===== config.mk =====
export PLATFORM = asap7
export DESIGN_NAME = csa_tree_level_reg_flat
export DESIGN_NICKNAME = d
export VERILOG_FILES = /design/src/rtl/csa_tree_level_if.sv /design/src/rtl/csa_tree_level_reg.sv /design/src/flat_wrapper.sv
export SDC_FILE = /design/constraint.sdc
export NUM_CORES = 1
export LEC_CHECK = 0
export ABC_CLOCK_PERIOD_IN_PS = 210
export BUFFER_PORTS_ARGS = -buffer_cell BUFx2_ASAP7_75t_R
export CORE_ASPECT_RATIO = 1.5
export CORE_MARGIN = 1
export CORE_UTILIZATION = 49
export CORNER = WC
export CTS_CLUSTER_SIZE = 28
export DETAILED_ROUTE_END_ITERATION = 8
export PLACE_DENSITY = 0.82
export SLEW_MARGIN = 20
export SYNTH_ARGS = -nofsm -noshare
export SYNTH_HDL_FRONTEND = slang
export SYNTH_SLANG_ARGS = --single-unit

===== constraint.sdc =====
# times in ps, capacitances in fF
create_clock -name clk -period 210 [get_ports clk]
set_input_delay 10.5 -clock clk [delete_from_list [all_inputs] [get_ports clk]]
set_output_delay 10.5 -clock clk [all_outputs]
set_load 2 [all_outputs]

===== src/rtl/csa_tree_level_if.sv =====
// Bus bundle for one registered carry-save compression level.
//
// Handshake: valid-only. The master raises in_valid for every cycle the
// three terms are meaningful; the slave raises out_valid for exactly one
// cycle per accepted input, one clock later. There is no ready and no
// backpressure, so the consumer must take every out_valid pulse.
interface csa_tree_level_if #(
  parameter int BIT_LEN = 19
);
  logic               in_valid;
  logic [BIT_LEN-1:0] term0;
  logic [BIT_LEN-1:0] term1;
  logic [BIT_LEN-1:0] term2;
  logic               out_valid;
  logic [BIT_LEN-1:0] result0;
  logic [BIT_LEN-1:0] result1;
  logic [BIT_LEN-1:0] carry_raw;

  // Producer side: drives the operands, observes the results.
  modport master (
    output in_valid, term0, term1, term2,
    input  out_valid, result0, result1, carry_raw
  );

  // Compressor side: consumes the operands, drives the results.
  modport slave (
    input  in_valid, term0, term1, term2,
    output out_valid, result0, result1, carry_raw
  );
endinterface


===== src/rtl/csa_tree_level_reg.sv =====
// One registered level of a carry-save adder tree.
// Three operands are compressed bit by bit with full-adder cells into a
// sum word and a majority (carry) word. The carry word is realigned one
// bit left (rotated or shifted, chosen at elaboration) and everything is
// registered with a single cycle of latency. No carries ripple between
// bits, so the combinational depth is one full-adder cell.
module csa_tree_level_reg #(
  parameter int BIT_LEN      = 19,
  parameter bit ROTATE_CARRY = 1'b1
) (
  input  logic                   clk,
  input  logic                   rst,
  csa_tree_level_if.slave        bus
);

  // Combinational compressor outputs.
  logic [BIT_LEN-1:0] sum_w;
  logic [BIT_LEN-1:0] maj_w;
  logic [BIT_LEN-1:0] realign_w;

  // Registered state, with next-state values.
  logic               out_valid_q, out_valid_d;
  logic [BIT_LEN-1:0] result0_q,   result0_d;
  logic [BIT_LEN-1:0] result1_q,   result1_d;
  logic [BIT_LEN-1:0] carry_raw_q, carry_raw_d;

  // One full-adder cell per bit position; bits are fully independent.
  for (genvar i = 0; i < BIT_LEN; i++) begin : g_fa
    logic a_b, a_c, b_c;
    assign sum_w[i] = bus.term0[i] ^ bus.term1[i] ^ bus.term2[i];
    assign a_b      = bus.term0[i] & bus.term1[i];
    assign a_c      = bus.term0[i] & bus.term2[i];
    assign b_c      = bus.term1[i] & bus.term2[i];
    assign maj_w[i] = a_b | a_c | b_c;
  end

  // Carry realignment: the carry of bit i has weight 2^(i+1). In the
  // rotating form the top carry wraps into bit 0 (modular arithmetic
  // around 2^BIT_LEN - 1); otherwise it is dropped.
  if (ROTATE_CARRY) begin : g_rot
    assign realign_w = {maj_w[BIT_LEN-2:0], maj_w[BIT_LEN-1]};
  end else begin : g_shl
    assign realign_w = {maj_w[BIT_LEN-2:0], 1'b0};
  end

  // Next-state: capture on in_valid, otherwise hold data and drop valid.
  // Reset is handled in the register block so that it overrides in_valid.
  always_comb begin
    out_valid_d = bus.in_valid;
    result0_d   = result0_q;
    result1_d   = result1_q;
    carry_raw_d = carry_raw_q;
    if (bus.in_valid) begin
      result0_d   = realign_w;
      result1_d   = sum_w;
      carry_raw_d = maj_w;
    end
  end

  // Output registers with synchronous reset taking priority over data.
  always_ff @(posedge clk) begin
    if (rst) begin
      out_valid_q <= 1'b0;
      result0_q   <= '0;
      result1_q   <= '0;
      carry_raw_q <= '0;
    end else begin
      out_valid_q <= out_valid_d;
      result0_q   <= result0_d;
      result1_q   <= result1_d;
      carry_raw_q <= carry_raw_d;
    end
  end

  assign bus.out_valid = out_valid_q;
  assign bus.result0   = result0_q;
  assign bus.result1   = result1_q;
  assign bus.carry_raw = carry_raw_q;

endmodule


===== src/flat_wrapper.sv =====
// flat-port wrapper written by rule: the top's interface ports become plain ports
module csa_tree_level_reg_flat 
#(
  parameter int BIT_LEN      = 19,
  parameter bit ROTATE_CARRY = 1'b1
)
  (clk, rst, bus_in_valid, bus_term0, bus_term1, bus_term2, bus_out_valid, bus_result0, bus_result1, bus_carry_raw);
  csa_tree_level_if #(.BIT_LEN(BIT_LEN)) bus_i ();
  input  logic clk;
  input  logic rst;
  input wire logic [$bits(bus_i.in_valid)-1:0] bus_in_valid;
  input wire logic [$bits(bus_i.term0)-1:0] bus_term0;
  input wire logic [$bits(bus_i.term1)-1:0] bus_term1;
  input wire logic [$bits(bus_i.term2)-1:0] bus_term2;
  output wire logic [$bits(bus_i.out_valid)-1:0] bus_out_valid;
  output wire logic [$bits(bus_i.result0)-1:0] bus_result0;
  output wire logic [$bits(bus_i.result1)-1:0] bus_result1;
  output wire logic [$bits(bus_i.carry_raw)-1:0] bus_carry_raw;
  assign bus_i.in_valid = bus_in_valid;
  assign bus_i.term0 = bus_term0;
  assign bus_i.term1 = bus_term1;
  assign bus_i.term2 = bus_term2;
  assign bus_out_valid = bus_i.out_valid;
  assign bus_result0 = bus_i.result0;
  assign bus_result1 = bus_i.result1;
  assign bus_carry_raw = bus_i.carry_raw;
  csa_tree_level_reg #(.BIT_LEN(BIT_LEN), .ROTATE_CARRY(ROTATE_CARRY)) u_core (.clk(clk), .rst(rst), .bus(bus_i));
endmodule

==> impl_metrics.env <==
export IMPL_outcome="finished with violations"
export IMPL_violations="setup timing"
export IMPL_end_kind="output port"
export IMPL_cts_sinks=39
export IMPL_synth_most_common_cell="INVx1"
export IMPL_hold_violations=0
export IMPL_syn_nets=324
export IMPL_die_w_microns=8.72
export IMPL_dr_first_iter_drc_count=31
export IMPL_die_y_microns=12.1
export IMPL_gp_congestion=0.605
export IMPL_timing_final_crit_share_pct=116
export IMPL_coreArea_sq_um=66.4
export IMPL_wire_per_inst_microns=1.73
export IMPL_synthCells=245
export IMPL_die_area_sq_um=105
export IMPL_slowest_delay_ps=93
export IMPL_ant_nets=0
export IMPL_critPathTopFamily="flip-flops"
export IMPL_drv_slew=0
export IMPL_postSynthAreaPerCell_sq_um=0.136
export IMPL_fin_area_sq_um=44.1
export IMPL_cp_max_fo=3
export IMPL_grt_overflow_total=0
export IMPL_htree_levels=2
export IMPL_grt_pass1_vias=2256
export IMPL_finalWirelength_microns=734
export IMPL_clock_root_buffer="BUFx2"
export IMPL_hold_worst_slack_ps=13.3
export IMPL_cts_path_max_buffers=2
export IMPL_cts_tree="done"
export IMPL_drtPass1Iterations=4
export IMPL_synth_distinct_cells=10
export IMPL_insertedDiodeCount=0
export IMPL_area_growth_pct=32.8
export IMPL_relSlewSlack_pct=74.9
export IMPL_syn_area_sq_um=33.2
export IMPL_maxCapViolCount=0
export IMPL_max_freq_ghz=4.12
export IMPL_ys_top_cells_by_count="INVx1 (40), DFFHQNx1 (39), NAND2x1 (38), OA211x2 (38), BUFx6f (34)"
export IMPL_crit_buf_inv=2
export IMPL_viasPerCell=5.36
export IMPL_power_density_mw_per_mm2=10200
export IMPL_fillers=313
export IMPL_setup_violations=66
export IMPL_ys_flop_type="DFFHQNx1"
export IMPL_place_area_sq_um=36.5
export IMPL_ys_top_cells_by_area="DFFHQNx1 (34%), BUFx6f (15%), OA211x2 (13%)"
export IMPL_hpwlAfterDp_microns=534
export IMPL_path_cells="INVx2, BUFx3"
export IMPL_rsz0062_at_grt="true"
export IMPL_async_flop_share_pct=0
export IMPL_route_detailed_drc=0
export IMPL_utilization_pct=66.4
export IMPL_yosys_warnings=1
export IMPL_critPathArrivalTime_ps=232
export IMPL_period_minus_slack_ps=243
export IMPL_synth_top_area_share_pct=34.3
export IMPL_holdCritPathClass="in2reg"
export IMPL_synth_seq_cells=39
export IMPL_yosys_area_top_type="DFFHQNx1"
export IMPL_fin_ws_ps=-32.6
export IMPL_placementRows=37
export IMPL_nets=429
export IMPL_cts_clk_slew_worst_paths_ps=55
export IMPL_grt_pass1_wl_microns=1100
export IMPL_worst_pin_slew_ps=80.3
export IMPL_crit_type="reg2out"
export IMPL_p_leak_nw=602
export IMPL_grtUsageTotal_pct=8.27
export IMPL_port_buffers=117
export IMPL_grt_max_degree=40
export IMPL_startpoint_type="flip-flop"
export IMPL_start_util_pct=50.0
export IMPL_cts_buffers=5
export IMPL_setup_tns_ps=-1329
export IMPL_skew_ps=0
export IMPL_drive_above_1_share_pct=66.9
export IMPL_worst_skew_pair_late_latency_ps=79
export IMPL_io_pins=118
export IMPL_ir_worst_vdd_mv=2.78
export IMPL_worst_ep_required_time_ps=200
export IMPL_dr_total_vias=2271
export IMPL_critPathSlowestCell="DFFHQNx1"
export IMPL_yosysSeqAreaShare_pct=34.3
## what timing repair did
action	CTS	global route
endpoints found under the setup margin	58	58
gates resized for setup	86	49
hold buffers	1	0
endpoints found under the hold margin	3	0
setup buffers	27	16
## cell type report
class	instances	area [sq um]	share of cell area, %
clock buffer	7	0.685	1.55
inverter	40	2.04	4.63
multi-input combinational	96	11.7	26.6
sequential	39	11.4	25.8
tap	74	2.16	4.90
timing repair buffer	168	16.1	36.5
## final timing paths
check | startpoint | end | cells after the start | slack, ps
setup / recovery | u_core.bus.carry_raw[5] | bus_carry_raw[5] | 2 | -33
hold / removal | rst | u_core.bus.out_valid | 4 | 13
hold reg to reg | u_core.bus.result1[2] | u_core.bus.result1[2] | 2 | 114
setup reg to reg | u_core.bus.carry_raw[5] | u_core.bus.carry_raw[5] | 4 | -9
## routing by layer
metal,vias up,wire length (microns),track usage [%]
M1,871,-,-
M3,190,354,16.7
M2,1170,233,15.7
M4,40,115,5.52
M6,0,0,0
M5,0,30,2.80
M7,-,0,0
## per-stage QoR
stage / cells / power [mW] / worst slack [ps]
after floorplan: 245 / 0.308 / 12.6
after global placement: 373 / 0.318 / -7.03
after detailed placement: 373 / 0.319 / -7.47
after CTS: 408 / 0.435 / -30.8
after global routing: 424 / 0.466 / -46.2
final: 424 / 0.450 / -32.6
## registers in the layout (all words and copies together), names as in the netlist
register,flops
u_core.bus.result1,19
u_core.bus.carry_raw,18
u_core.bus.out_valid,1
u_core.bus.result0,1
## cells by family (layout without fill, tap and decap cells)
| group | count (synthesis) | in the layout | synth area share, % |
|---|---|---|---|
| adder cells (fa/ha/maj) | 19 | 19 | 11.7 |
| AO/OA/AOI/OAI | 38 | 38 | 13.4 |
| buffers and inverters | 110 | 215 | 30.4 |
| flip-flops | 39 | 39 | 34.3 |
| AND/OR/NAND/NOR | 39 | 39 | 10.3 |
## worst reg2reg max path, stage delays in order, from the launching register on
cell and delay, ps:
DFFHQNx1 93, INVx2 25, BUFx3 29, BUFx3 23, OA211x2 35
## layout by cell type (no fill, tap or decap)
| cell | count |
|---|---|
| BUFx2 | 89 |
| BUFx6f | 45 |
| BUFx3 | 39 |
| DFFHQNx1 | 39 |
| NAND2x1 | 38 |
| OA211x2 | 38 |
| INVx1 | 20 |
| INVx2 | 20 |
| FAx1 | 19 |
| AND2x2 | 1 |
| BUFx4f | 1 |
| BUFx10 | 1 |
## where the power goes
| part | internal [mW] | total, mW | switching, mW |
|---|---|---|---|
| Clock | 0.0414 | 0.0951 | 0.0537 |
| Combinational | 0.0928 | 0.162 | 0.0689 |
| Sequential | 0.188 | 0.193 | 0.00505 |
| Total | 0.322 | 0.450 | 0.128 |
(Power assumes the default switching activity.)
